**config.mk**
```make
export PLATFORM = ihp-sg13g2
export DESIGN_NAME = npu_frame_writer
export DESIGN_NICKNAME = d
export VERILOG_FILES = /design/src/rtl/npu_vga_pkg.sv /design/src/rtl/npu_frame_writer_sat_clamp.sv /design/src/rtl/npu_frame_writer.sv
export SDC_FILE = /design/constraint.sdc
export NUM_CORES = 1
export LEC_CHECK = 0
export BUFFER_PORTS_ARGS = -buffer_cell sg13g2_buf_2
export CAP_MARGIN = 20
export CORE_MARGIN = 20
export CORE_UTILIZATION = 54
export DETAILED_ROUTE_END_ITERATION = 12
export PLACE_DENSITY_LB_ADDON = 0.25
export SLEW_MARGIN = 20
export SYNTH_ARGS = -nofsm -noshare
export SYNTH_HDL_FRONTEND = slang
export SYNTH_SLANG_ARGS = --single-unit
```
**constraint.sdc**
```tcl
create_clock -name clk -period 1.9 [get_ports clk]
set_input_delay 0.38 -clock clk [delete_from_list [all_inputs] [get_ports clk]]
set_output_delay 0.38 -clock clk [all_outputs]
set_load 0.02 [all_outputs]
```
**src/rtl/npu_vga_pkg.sv**
```systemverilog
// Shared types and geometry for the NPU-to-VGA frame path.
// Holds frame dimensions, pixel type and the frame writer state encoding.
package npu_vga_pkg;

    localparam int IMG_W      = 640;
    localparam int IMG_H      = 480;
    localparam int PIX_ADDR_W = 19;

    typedef logic [7:0] pixel_t;

    typedef enum logic [1:0] {
        IDLE,
        RUN,
        FLUSH,
        DONE
    } fw_state_t;

endpackage

```
**src/rtl/npu_frame_writer_sat_clamp.sv**
```systemverilog
// sat_clamp_u8: arithmetic right shift of a signed accumulator, then clamp to 0..255.
// Ports: acc (signed ACC_W in), pix (8-bit pixel out). Purely combinational.
module sat_clamp_u8
    import npu_vga_pkg::*;
#(
    parameter int ACC_W = 20,
    parameter int SHIFT = 0
) (
    input  logic signed [ACC_W-1:0] acc,
    output pixel_t                  pix
);

    localparam logic signed [ACC_W-1:0] MAX_PIX = ACC_W'(255);

    logic signed [ACC_W-1:0] s;

    always_comb begin
        s = acc >>> SHIFT;
        if (s[ACC_W-1]) begin
            pix = 8'd0;
        end else if (s > MAX_PIX) begin
            pix = 8'd255;
        end else begin
            pix = s[7:0];
        end
    end

endmodule

```
**src/rtl/npu_frame_writer.sv**
```systemverilog
// npu_frame_writer: drains the systolic-array result stream into the VGA frame RAM.
// Ports: clk/rst, start, in_valid/in_ready/in_acc/in_last beat stream,
// wr_en/wr_addr/wr_data RAM write port, busy, sticky frame_done and err_len.
module npu_frame_writer
    import npu_vga_pkg::*;
#(
    parameter int IMG_W     = npu_vga_pkg::IMG_W,
    parameter int IMG_H     = npu_vga_pkg::IMG_H,
    parameter int ADDR_W    = PIX_ADDR_W,
    parameter int BASE_ADDR = 0,
    parameter int ACC_W     = 20,
    parameter int SHIFT     = 0
) (
    input  logic                    clk,
    input  logic                    rst,
    input  logic                    start,
    input  logic                    in_valid,
    output logic                    in_ready,
    input  logic signed [ACC_W-1:0] in_acc,
    input  logic                    in_last,
    output logic                    wr_en,
    output logic [ADDR_W-1:0]       wr_addr,
    output pixel_t                  wr_data,
    output logic                    busy,
    output logic                    frame_done,
    output logic                    err_len
);

    localparam int                N      = IMG_W * IMG_H;
    localparam logic [ADDR_W-1:0] LAST_K = ADDR_W'(N - 1);
    localparam logic [ADDR_W-1:0] BASE   = ADDR_W'(BASE_ADDR);

    fw_state_t         state_q, state_d;
    logic [ADDR_W-1:0] cnt_q, cnt_d;
    logic [ADDR_W-1:0] wr_addr_q, wr_addr_d;
    pixel_t            wr_data_q, wr_data_d;
    logic              wr_en_q, wr_en_d;
    logic              done_q, done_d;
    logic              err_q, err_d;
    pixel_t            pix;
    logic              accept;
    logic              at_end;
    logic              final_beat;

    sat_clamp_u8 #(
        .ACC_W (ACC_W),
        .SHIFT (SHIFT)
    ) u_clamp (
        .acc (in_acc),
        .pix (pix)
    );

    assign in_ready   = (state_q == RUN);
    assign accept     = in_valid & in_ready;
    assign at_end     = (cnt_q == LAST_K);
    assign final_beat = accept & (at_end | in_last);

    always_comb begin
        state_d   = state_q;
        cnt_d     = cnt_q;
        done_d    = done_q;
        err_d     = err_q;
        wr_en_d   = accept;
        wr_addr_d = wr_addr_q;
        wr_data_d = wr_data_q;
        if (accept) begin
            wr_addr_d = BASE + cnt_q;
            wr_data_d = pix;
        end
        unique case (state_q)
            IDLE, DONE: begin
                if (start) begin
                    state_d = RUN;
                    cnt_d   = '0;
                    done_d  = 1'b0;
                    err_d   = 1'b0;
                end
            end
            RUN: begin
                // Frame ends on whichever comes first: full count or in_last.
                // A mismatch between the two flags a length error.
                if (final_beat) begin
                    state_d = FLUSH;
                    err_d   = err_q | (at_end ^ in_last);
                end else if (accept) begin
                    cnt_d = cnt_q + ADDR_W'(1);
                end
            end
            FLUSH: begin
                state_d = DONE;
                done_d  = 1'b1;
            end
            default: state_d = IDLE;
        endcase
    end

    always_ff @(posedge clk or posedge rst) begin
        if (rst) begin
            state_q   <= IDLE;
            cnt_q     <= '0;
            wr_addr_q <= '0;
            wr_data_q <= '0;
            wr_en_q   <= 1'b0;
            done_q    <= 1'b0;
            err_q     <= 1'b0;
        end else begin
            state_q   <= state_d;
            cnt_q     <= cnt_d;
            wr_addr_q <= wr_addr_d;
            wr_data_q <= wr_data_d;
            wr_en_q   <= wr_en_d;
            done_q    <= done_d;
            err_q     <= err_d;
        end
    end

    assign wr_en      = wr_en_q;
    assign wr_addr    = wr_addr_q;
    assign wr_data    = wr_data_q;
    assign busy       = (state_q == RUN);
    assign frame_done = done_q;
    assign err_len    = err_q;

endmodule

```
# Word-level counts from Yosys, hierarchy flattened
# Cells that the tools add are included.
# totals
reg_bits	51
in_bits	25
out_inout_bits	32
elab_cells	43
# classes
addsub	1
magnitude_cmp	1
n_eq_ne	8
muxes	13
bitwise	5
reduce_logical	8
# op_table
op	count
$mux W19	3
$pmux W19 S2	1
$gt A20 B9 Y1 const B	1
$add A19 B1 Y19 const B	1
$eq A19 B19 Y1 const B	1
$mux W8	2
$pmux W2 S3	1
$eq A2 B2 Y1 const B	2
$mux W2	2
$ne A2 B1 Y1 const B	2
$ne A2 B2 Y1 const B	2
$pmux W1 S2	2
$reduce_and A2 Y1	2
$reduce_and A4 Y1	1
$reduce_bool A2 Y1	2
$reduce_and A3 Y1	1
$and A1 B1 Y1	2
$eq A2 B1 Y1 const B	1
$logic_not A2 Y1	1
$mux W1	2
$or A1 B1 Y1	2
$reduce_or A2 Y1	1
$xor A1 B1 Y1	1

# Longest topological paths before layout
# Gate-level depths: netlist (run 1).
# logic_depth
depth_word	5
depth_mapped	6
depth_no_buf	5

# Cells and area by module
# A second synthesis (run 1) with hierarchy kept.
# unflattened
hier_cells	226
area_unflattened_um2	4479.8
# by_module_without_submodules
mod	n_inst	cells_each	area_per_inst_um2	seq_area_each_um2
npu_frame_writer	1	205	4231.2	2498.4
sat_clamp_u8	1	21	248.6	0.0

# Worst setup path before layout (run 1)
# Ideal clock, no wire load.
# synth_path
path_kind	input to register
from	input port in_valid
to	register cnt_q[4]
setup_time_ps	123
arrival_ps	1069
required_time_ps	1777
slack_ps	708
path_stages	6
n_path_buf	1
path_cell_list	nand3b_1 -> buf_2 -> nor3_2 -> nand2_1 -> or3_1 -> a21oi_1
# synth_via
elab_chain_len	4
elab_cells_between_ends	5
classes_between	eq/ne: 2; bitwise: 2; reduce/logical: 1
# synth_rtl
item	line_no	rtl
start: declaration	npu_frame_writer.sv:17	input logic in_valid,
$and A1 B1 Y1 (*)	npu_frame_writer.sv:54	assign accept = in_valid & in_ready;
$and A1 B1 Y1	npu_frame_writer.sv:56	assign final_beat = accept & (at_end | in_last);
$ne A2 B2 Y1 (no line)	--	
$reduce_and A4 Y1 (no line) (*)	--	
end signal: assignment	npu_frame_writer.sv:108	cnt_q <= cnt_d;
end: declaration	npu_frame_writer.sv:34	logic [ADDR_W-1:0] cnt_q, cnt_d;
# Mark *: on every way between the ends. The rest lies on a longest branch, timed or not.
# A chain may end at the register's enable or synchronous reset.

# Worst setup path in the final report (run 1)
# layout_path
from	register cnt_q[7]
to	register cnt_q[16]
# layout_via
elab_chain_len	5
elab_cells_between_ends	9
classes_between	add/sub: 1; eq/ne: 2; mux: 3; bitwise: 2; reduce/logical: 1
# layout_rtl
item
branches (longest 5 deep; another with $add A19 B1 Y19)
# Several ways; the timed one is not identified. The select of a mux whose other input is x is not followed.

==> results by group, run 1 <==
Setup path
  • Reg2reg end: cnt_q[16]
  • Critical Path Max Stage Delay: 0.44 ns
  • CP startpoint kind: flip-flop
  • Required @ worst endpoint: 2.01 ns
  • CP Cell Sequence: nand4_1, nor4_2, nand4_1, or3_1, a21oi_1
  • Crit path kind: flip-flop to flip-flop
  • Critical Path Most Common Cell: nand4_1
  • Crit-path slowest cell: nand4_1
  • Max FO, Critical Path: 7
  • Cells on worst reg2reg path: 5
  • Worst R2R Start: cnt_q[7]
  • CP Capture Type: flip-flop
  • Worst EP arrival: 1.70 ns
  • Flop2flop setup slack: 0.31 ns

Timing
  • Final hold vios: 0
  • Setup TNS: 0 ns
  • FMAX: 631 MHz
  • Worst-Margin Slew: 0.444 ns
  • Setup repair after global routing missed its margin: false
  • Max-fanout violation count: 0
  • Slew headroom: 0.823
  • Max Clock Skew: 0.00524 ns
  • Worst hold slack: 0.288 ns
  • Share of the clock period used by the worst path: 0.835
  • # setup viols final: 0
  • Fin worst setup slack: 0.314 ns
  • Clock period minus worst slack: 1.59 ns
  • Slew Viols, Final: 0

Route
  • 1st-iter DRT viols: 97
  • Via count: 1831
  • DRC viols: 0
  • WL Metal3: 3090 um
  • Vias per cell: 6.04
  • First-pass DRT Iterations: 4
  • DR WL/cell: 25.0 um
  • Metal4 WL: 125 um
  • Antenna-violating nets left: 0
  • Metal2 WL: 4350 um
  • Final wirelength: 7570 um

Global route
  • Initial antenna violation count: 0
  • First-pass GRT wire length: 11900 um
  • Top Usage Layer GRT: Metal2
  • Routing usage on Metal3: 0.0990
  • Global Route Metal2 Usage: 0.169
  • GR Util Metal4: 0
  • Total track usage: 0.0649
  • Number of global-route vias before repair: 1906
  • Grt ovf: 0
  • Pin count of the biggest net entering global routing: 9

Logic synthesis
  • Sequential share of the synthesized area: 0.581
  • Number of synthesis warnings: 1
  • Syn nets: 252
  • Post-Syn Area per Cell: 18.9 sq um
  • Mapped cell area: 4300 sq um
  • Most used DFF post-synth: dfrbpq_1
  • Yosys reg bits: 51
  • Synthesized instance count: 227
  • Unique masters post-synth: 28

Place
  • Placed cell count: 289
  • Placement Setup Slack: 0.385 ns
  • # port buffers: 56
  • Placed Area: 4830 sq um
  • GP Congestion: 0.484
  • Post-detail-place hpwl: 5860 um

Clocking
  • CTS tree: done
  • Reg clk slew, reported paths: 0.05 ns
  • Worst-skew pair later-pin latency: 0.24 ns
  • Htree depth: 3
  • CTS Buf Count: 9
  • Post-CTS Hold Fix Bufs: 0
  • Maximum clock insertion buffer count: 2
  • CTS Root Cell: buf_4
  • CTS Sinks: 51
  • Postcts setup bufs: 0
  • Cts repair resizes: 0

Power
  • Logic pwr share: 0.162
  • P_leak: 172 nW
  • PD cells: 502 nW/um^2
  • Switching pwr: 506 uW
  • Clk pwr share: 0.163
  • Flop pwr share: 0.675
  • Design Power: 2.50 mW
  • Int Power: 2.00 mW
  • Worst VDD drop: 0.00397 V
  • Net Sw Frac: 0.202

Die
  • Core footprint: 7380 sq um
  • Die area: 16700 sq um
  • Die Y: 129 um
  • Row count: 22
  • Tapcells: 0
  • IO Count: 57
  • Die width: 129 um
  • Initial cell density of the core: 0.582

Layout
  • FF+latch area: 2500 sq um
  • Share of layout cells above drive strength 1: 0.234
  • Area of the multi-input gates: 1650 sq um
  • Layout Area Growth over Synthesis: 16.0%
  • Antenna diode count: 0
  • Post-route cell area: 4990 sq um
  • Fillcell total: 372
  • Nets: 325
  • Final Util: 0.676
  • Final cell count without fillers: 303

Status
  • Status: finished clean

Worst hold path
  • Hold Path Cell Cnt: 2
  • Hold wc startpoint: wr_addr[12]
  • Worst hold endpoint: wr_addr[12]
  • Hold Path Class: flip-flop to flip-flop

Flow run
  • Maxcap violations: 0
==> power by group through the flow <==
stage	Combinational, mW	Clock [mW]	Sequential, mW
2_1_floorplan	0.194	0	1.77
3_3_place_gp	0.407	0	1.71
3_5_place_dp	0.414	0	1.71
4_1_cts	0.417	0.418	1.69
5_1_grt	0.443	0.463	1.70
6_report	0.406	0.407	1.69
==> layer usage <==
metal	part of all wire	up-vias
Metal2	0.57	819
Metal1	-	989
Metal3	0.41	23
Metal4	0.017	0
Metal5	0	-
==> synthesized netlist by cell type, types with 2 or more instances <==
cell | number | area share
or3_1 | 7 | 0.021
nor2_1 | 20 | 0.034
nor4_1 | 3 | 0.0076
dfrbpq_1 | 51 | 0.58
nand4_1 | 3 | 0.0076
a21oi_1 | 13 | 0.027
xor2_1 | 2 | 0.0068
or4_1 | 2 | 0.0068
mux2_1 | 13 | 0.055
nor2b_1 | 2 | 0.0042
and2_1 | 3 | 0.0063
buf_4 | 3 | 0.010
nor3_1 | 18 | 0.038
nor4_2 | 2 | 0.010
nand3b_1 | 5 | 0.015
a21o_1 | 9 | 0.027
o21ai_1 | 17 | 0.036
xnor2_1 | 4 | 0.014
nand3_1 | 7 | 0.015
nand2b_1 | 6 | 0.013
nand2_1 | 16 | 0.027
inv_1 | 10 | 0.013
buf_1 | 6 | 0.010
==> cells by family after synthesis <==
logic type / Yosys count / share of synthesized area
DFF: 51 / 0.581
and+or+nand+nor: 97 / 0.214
buffers and inverters: 20 / 0.0350
AOI/OAI and AO/OA: 39 / 0.0899
muxes: 14 / 0.0595
xor gates and xnor gates: 6 / 0.0203
==> layout make-up <==
type	count	area share
repair buffers	72	0.126
clock inverters	5	0.00545
flip-flops and latches	51	0.501
clock buffers	9	0.0262
inverters	10	0.0109
multi-input cells	156	0.331
==> worst max-delay path: cells and delay by family, from the launching register on <==
family / cells / cell delay [ns]
AOI/OAI and AO/OA: 1 / 0.08
DFF: 1 / 0.26
and+or+nand+nor: 4 / 1.13
==> placed cells by master (no fill, tap or decap), types with 2 or more instances in the layout <==
| cell type | count |
|---|---|
| a21o_1 | 9 |
| a21oi_1 | 13 |
| and2_1 | 3 |
| buf_1 | 14 |
| buf_2 | 58 |
| buf_4 | 9 |
| dfrbpq_1 | 51 |
| inv_1 | 15 |
| mux2_1 | 13 |
| nand2_1 | 16 |
| nand2b_1 | 6 |
| nand3_1 | 7 |
| nand3b_1 | 5 |
| nand4_1 | 3 |
| nor2_1 | 20 |
| nor2b_1 | 2 |
| nor3_1 | 18 |
| nor4_1 | 3 |
| nor4_2 | 2 |
| o21ai_1 | 17 |
| or3_1 | 7 |
| or4_1 | 2 |
| xnor2_1 | 4 |
| xor2_1 | 2 |
==> flip-flops by register name, summed over array words and instances, names as in the netlist <==
| name | count |
|---|---|
| frame_done | 1 |
| wr_data | 8 |
| wr_addr | 19 |
| err_len | 1 |
| cnt_q | 19 |
| wr_en | 1 |
| state_q | 2 |
==> worst max-delay path by stage <==
stage                        start     endpoint  slack, ns  cells past startpoint
after floorplan                rst     cnt_q[0]       0.42                      1
after global placement    in_valid  wr_addr[16]       0.43                      6
after detailed placement  in_valid   wr_addr[9]       0.39                      6
after CTS                 cnt_q[7]    cnt_q[16]       0.34                      5
after global routing      cnt_q[4]    cnt_q[16]       0.20                      5
final                     cnt_q[7]    cnt_q[16]       0.31                      5
No activity file was read; power rests on OpenSTA's default activity.
==> inputs of run 2 (changes only) <==
==> constraint.sdc (replaced) <==
create_clock -name clk -period 1.6 [get_ports clk]
set_input_delay 0.32 -clock clk [delete_from_list [all_inputs] [get_ports clk]]
set_output_delay 0.32 -clock clk [all_outputs]
set_load 0.02 [all_outputs]
==> run 2 against run 1 <==
Compared with the run above: global-route usage about the same; core utilization up 0.71 points; non-clock buffer count up 5; clock-buffer cell count unchanged; clock skew is 0.0011 ns lower; register-to-register slack worse by 0.09 ns; final cell count increased by 1.7%; worst setup slack worse by 0.092 ns; die area stayed put; cell area is 1.1% higher; worst hold slack hardly changed; clock power increased by 19%; critical endpoint unchanged.
==> results by group, run 2 (synthesis gave the netlist of run 1 again) <==
Status
  • Status: finished clean

Clocking
  • Cts repair resizes: 0
  • CTS Root Cell: buf_4
  • Post-CTS Hold Fix Bufs: 0
  • CTS Sinks: 51
  • CTS Buf Count: 9
  • CTS tree: done
  • Postcts setup bufs: 0
  • Maximum clock insertion buffer count: 2
  • Htree depth: 3
  • Worst-skew pair later-pin latency: 0.23 ns
  • Reg clk slew, reported paths: 0.05 ns

Layout
  • Layout Area Growth over Synthesis: 17.3%
  • Most common cell after layout, fill and taps aside: buf_2
  • Share of layout cells above drive strength 1: 0.234
  • Area of the multi-input gates: 1650 sq um
  • Fillcell total: 358
  • Nets: 330
  • Most frequent cells in the layout: buf_2 (58), dfrbpq_1 (51), nor2_1 (20), nor3_1 (18), buf_1 (18)
  • FF+latch area: 2500 sq um
  • Antenna diode count: 0

Worst hold path
  • Worst hold endpoint: wr_addr[15]
  • Hold wc startpoint: wr_addr[15]
  • Hold Path Class: flip-flop to flip-flop
  • Hold Path Cell Cnt: 2

Power
  • Worst VDD drop: 0.00374 V
  • Design Power: 2.98 mW
  • PD cells: 591 nW/um^2
  • P_leak: 172 nW

Global route
  • Grt ovf: 0
  • Pin count of the biggest net entering global routing: 9
  • Total track usage: 0.0645
  • Initial antenna violation count: 0
  • First-pass GRT wire length: 12000 um
  • Number of global-route vias before repair: 1959

Place
  • Post-detail-place hpwl: 6150 um
  • # port buffers: 56
  • GP Congestion: 0.485

Route
  • 1st-iter DRT viols: 75
  • Metal2 WL: 4390 um
  • Vias per cell: 6.00
  • WL Metal3: 3120 um
  • First-pass DRT Iterations: 4
  • DRC viols: 0
  • Metal4 WL: 86 um
  • Antenna-violating nets left: 0
  • Via count: 1847
  • Final wirelength: 7590 um
  • DR WL/cell: 24.6 um

Setup path
  • Required @ worst endpoint: 1.70 ns
  • Max FO, Critical Path: 7
  • Worst EP arrival: 1.48 ns
  • Reg2reg end: cnt_q[16]
  • CP Capture Type: flip-flop
  • Crit path kind: flip-flop to flip-flop
  • Flop2flop setup slack: 0.22 ns
  • Cells on worst reg2reg path: 6
  • Worst R2R Start: cnt_q[7]
  • CP startpoint kind: flip-flop

Die
  • Tapcells: 0
  • Core footprint: 7380 sq um
  • IO Count: 57
  • Die width: 129 um
  • Initial cell density of the core: 0.582
  • Row count: 22
  • Die area: 16700 sq um
  • Die Y: 129 um

Timing
  • Slew Viols, Final: 0
  • Max-fanout violation count: 0
  • # setup viols final: 0
  • Worst-Margin Slew: 0.281 ns
  • FMAX: 726 MHz
  • Share of the clock period used by the worst path: 0.861
  • Worst hold slack: 0.288 ns
  • Slew headroom: 0.888
  • Clock period minus worst slack: 1.38 ns
  • Setup repair after global routing missed its margin: false
  • Final hold vios: 0
  • Max Clock Skew: 0.00418 ns
  • Setup TNS: 0 ns

Flow run
  • Maxcap violations: 0
## run 2: changes by cell type in the layout (fill, tap and decap cells not counted), sizes merged
cell and delta:
buf +5
## run 2: per-layer routing
layer | up-vias | part of all wire | global-route usage
Metal5 | - | 0 | 0
Metal3 | 18 | 0.41 | 0.100
Metal2 | 836 | 0.58 | 0.165
Metal1 | 993 | - | -
Metal4 | 0 | 0.011 | 0
## run 2: worst max path at each step
stage	cells after the start	start	end	slack [ns]
after floorplan	1	rst	cnt_q[0]	0.18
after global placement	6	cnt_q[8]	cnt_q[16]	0.25
after detailed placement	6	cnt_q[8]	cnt_q[17]	0.22
after CTS	6	cnt_q[8]	cnt_q[16]	0.21
after global routing	6	cnt_q[7]	cnt_q[17]	0.07
final	6	cnt_q[7]	cnt_q[16]	0.22
## run 2: stage by stage
step | instance area, sq um | utilization | cells | setup slack [ns]
2_1_floorplan | 4300 | - | 227 | 0.180
3_3_place_gp | 4880 | 0.661 | 294 | 0.254
3_5_place_dp | 4880 | 0.661 | 294 | 0.222
4_1_cts | 5040 | 0.683 | 308 | 0.211
5_1_grt | 5040 | 0.683 | 308 | 0.0687
6_report | 5040 | 0.683 | 308 | 0.222
## run 2: final cells by class
class                           instances  share of cell area
Clock buffer                            9              0.0259
Inverter                               10              0.0108
Clock inverter                          5             0.00540
Timing Repair Buffer                   77               0.135
Sequential cell                        51               0.496
Multi-Input combinational cell        156               0.327
## run 2: power breakdown
group          switching, mW  internal [mW]  total (mW)
Sequential            0.0636           1.95        2.01
Combinational          0.276          0.213       0.489
Clock                  0.266          0.217       0.483
Total                  0.606           2.38        2.98
## run 2: worst max-delay path: stages (launching register included)
cell and delay, ns:
dfrbpq_1 0.26, nand4_1 0.21, nor4_2 0.21, nand4_1 0.16
buf_1 0.17, or3_1 0.16, a21oi_1 0.07
==> inputs of run 3 (changes only) <==
--- a/config.mk
+++ b/config.mk
@@ -11,6 +11,7 @@
 export CORE_UTILIZATION = 54
 export DETAILED_ROUTE_END_ITERATION = 12
 export PLACE_DENSITY_LB_ADDON = 0.25
+export REMOVE_ABC_BUFFERS = 1
 export SLEW_MARGIN = 20
 export SYNTH_ARGS = -nofsm -noshare
 export SYNTH_HDL_FRONTEND = slang
==> run 3 against run 2 <==
Compared with the run above: clock power is 2% lower; critical path type unchanged; clock skew is 0.0026 ns higher; total power is 0.50% lower; sequential share of layout area hardly changed.
==> results by group, run 3 (synthesis gave the netlist of run 1 again) <==
Clocking
  • CTS Buf Count: 9
  • Reg clk slew, reported paths: 0.05 ns
  • Worst-skew pair later-pin latency: 0.23 ns
  • CTS Root Cell: buf_4
  • Cts repair resizes: 0
  • CTS Sinks: 51
  • Maximum clock insertion buffer count: 2
  • Post-CTS Hold Fix Bufs: 0
  • Postcts setup bufs: 0
  • Htree depth: 3
  • CTS tree: done

Setup path
  • Crit path kind: flip-flop to flip-flop
  • Cells on worst reg2reg path: 6
  • Reg2reg end: cnt_q[17]
  • Worst EP arrival: 1.47 ns
  • CP startpoint kind: flip-flop
  • Flop2flop setup slack: 0.23 ns
  • CP Launch Point: cnt_q[9]
  • CP Capture Type: flip-flop
  • Required @ worst endpoint: 1.70 ns
  • Setup crit end: cnt_q[17]
  • Worst R2R Start: cnt_q[9]
  • Max FO, Critical Path: 7

Die
  • Die Y: 129 um
  • Tapcells: 0
  • Core footprint: 7380 sq um
  • IO Count: 57
  • Initial cell density of the core: 0.582
  • Row count: 22
  • Die area: 16700 sq um
  • Die width: 129 um

Global route
  • Pin count of the biggest net entering global routing: 9
  • Global Route Metal2 Usage: 0.167
  • Grt ovf: 0
  • Number of global-route vias before repair: 1923
  • First-pass GRT wire length: 11900 um
  • Initial antenna violation count: 0
  • Top Usage Layer GRT: Metal2
  • Routing usage on Metal3: 0.0959
  • GR Util Metal4: 0.00143
  • Total track usage: 0.0640

Layout
  • Layout Area Growth over Synthesis: 17.2%
  • Most common cell after layout, fill and taps aside: buf_2
  • Nets: 330
  • Antenna diode count: 0
  • Share of layout cells above drive strength 1: 0.231
  • Fillcell total: 360
  • Most frequent cells in the layout: buf_2 (57), dfrbpq_1 (51), nor2_1 (20), buf_1 (19), nor3_1 (18)
  • Area of the multi-input gates: 1650 sq um
  • Final cell count without fillers: 308
  • FF+latch area: 2500 sq um

Timing
  • Final hold vios: 0
  • Max-fanout violation count: 0
  • # setup viols final: 0
  • Fin worst setup slack: 0.227 ns
  • Max Clock Skew: 0.00683 ns
  • Slew Viols, Final: 0
  • Slew headroom: 0.880
  • Share of the clock period used by the worst path: 0.858
  • Worst-Margin Slew: 0.301 ns
  • Worst hold slack: 0.282 ns
  • Setup TNS: 0 ns
  • FMAX: 728 MHz
  • Setup repair after global routing missed its margin: false
  • Clock period minus worst slack: 1.37 ns

Route
  • Via count: 1815
  • 1st-iter DRT viols: 87
  • First-pass DRT Iterations: 4
  • Vias per cell: 5.89
  • DR WL/cell: 24.6 um
  • Final wirelength: 7570 um
  • DRC viols: 0
  • Antenna-violating nets left: 0

Flow run
  • Maxcap violations: 0

Status
  • Status: finished clean

Power
  • Worst VDD drop: 0.00391 V
  • P_leak: 173 nW
  • PD cells: 588 nW/um^2

Worst hold path
  • Hold Path Class: flip-flop to flip-flop

Place
  • Post-detail-place hpwl: 6060 um
  • GP Congestion: 0.482
  • # port buffers: 56
  • Placement Setup Slack: 0.212 ns
  • Placed cell count: 294
run 3: changes by cell type in the layout (fill, tap and decap cells not counted):
cell   previous run  this run
buf_1            18        19
buf_2            58        57
run 3: worst min-delay path by stage:
stage / from / endpoint / cells past startpoint
finish: wr_addr[12] / wr_addr[12] / 2
global route: wr_addr[12] / wr_addr[12] / 2
CTS: wr_addr[12] / wr_addr[12] / 2
detailed placement: wr_addr[12] / wr_addr[12] / 2
global placement: wr_addr[0] / wr_addr[0] / 2
floorplan: cnt_q[2] / cnt_q[2] / 2
run 3: worst max-delay path, cell delays in order (launching register included):
cell	delay [ns]
dfrbpq_1	0.25
nand4_1	0.24
nor4_2	0.22
nand4_1	0.16
buf_1	0.15
or3_1	0.15
a21oi_1	0.08
run 3: power breakdown:
group | switching (mW) | internal [mW]
clock network | 0.259 | 0.216
logic | 0.271 | 0.213
registers | 0.0607 | 1.95
total | 0.591 | 2.38
run 3: routing by layer:
metal / wire length [um] / part of all wire
Metal2: 4570 / 0.60
Metal3: 2880 / 0.38
Metal4: 114 / 0.015
Metal5: 0 / 0
run 3: area by class of cell:
type / count / area share
multi-input combinational: 156 / 0.328
sequential: 51 / 0.496
inverter: 10 / 0.0108
timing repair buffer: 77 / 0.135
clock buffer: 9 / 0.0259
clock inverter: 5 / 0.00540
run 3: per-stage QoR:
stage / util / cell area [sq um] / power (mW)
2_1_floorplan: - / 4200 / 2.32
3_3_place_gp: 0.661 / 4880 / 2.51
3_5_place_dp: 0.661 / 4880 / 2.53
4_1_cts: 0.683 / 5040 / 2.99
5_1_grt: 0.683 / 5040 / 3.09
6_report: 0.683 / 5040 / 2.97
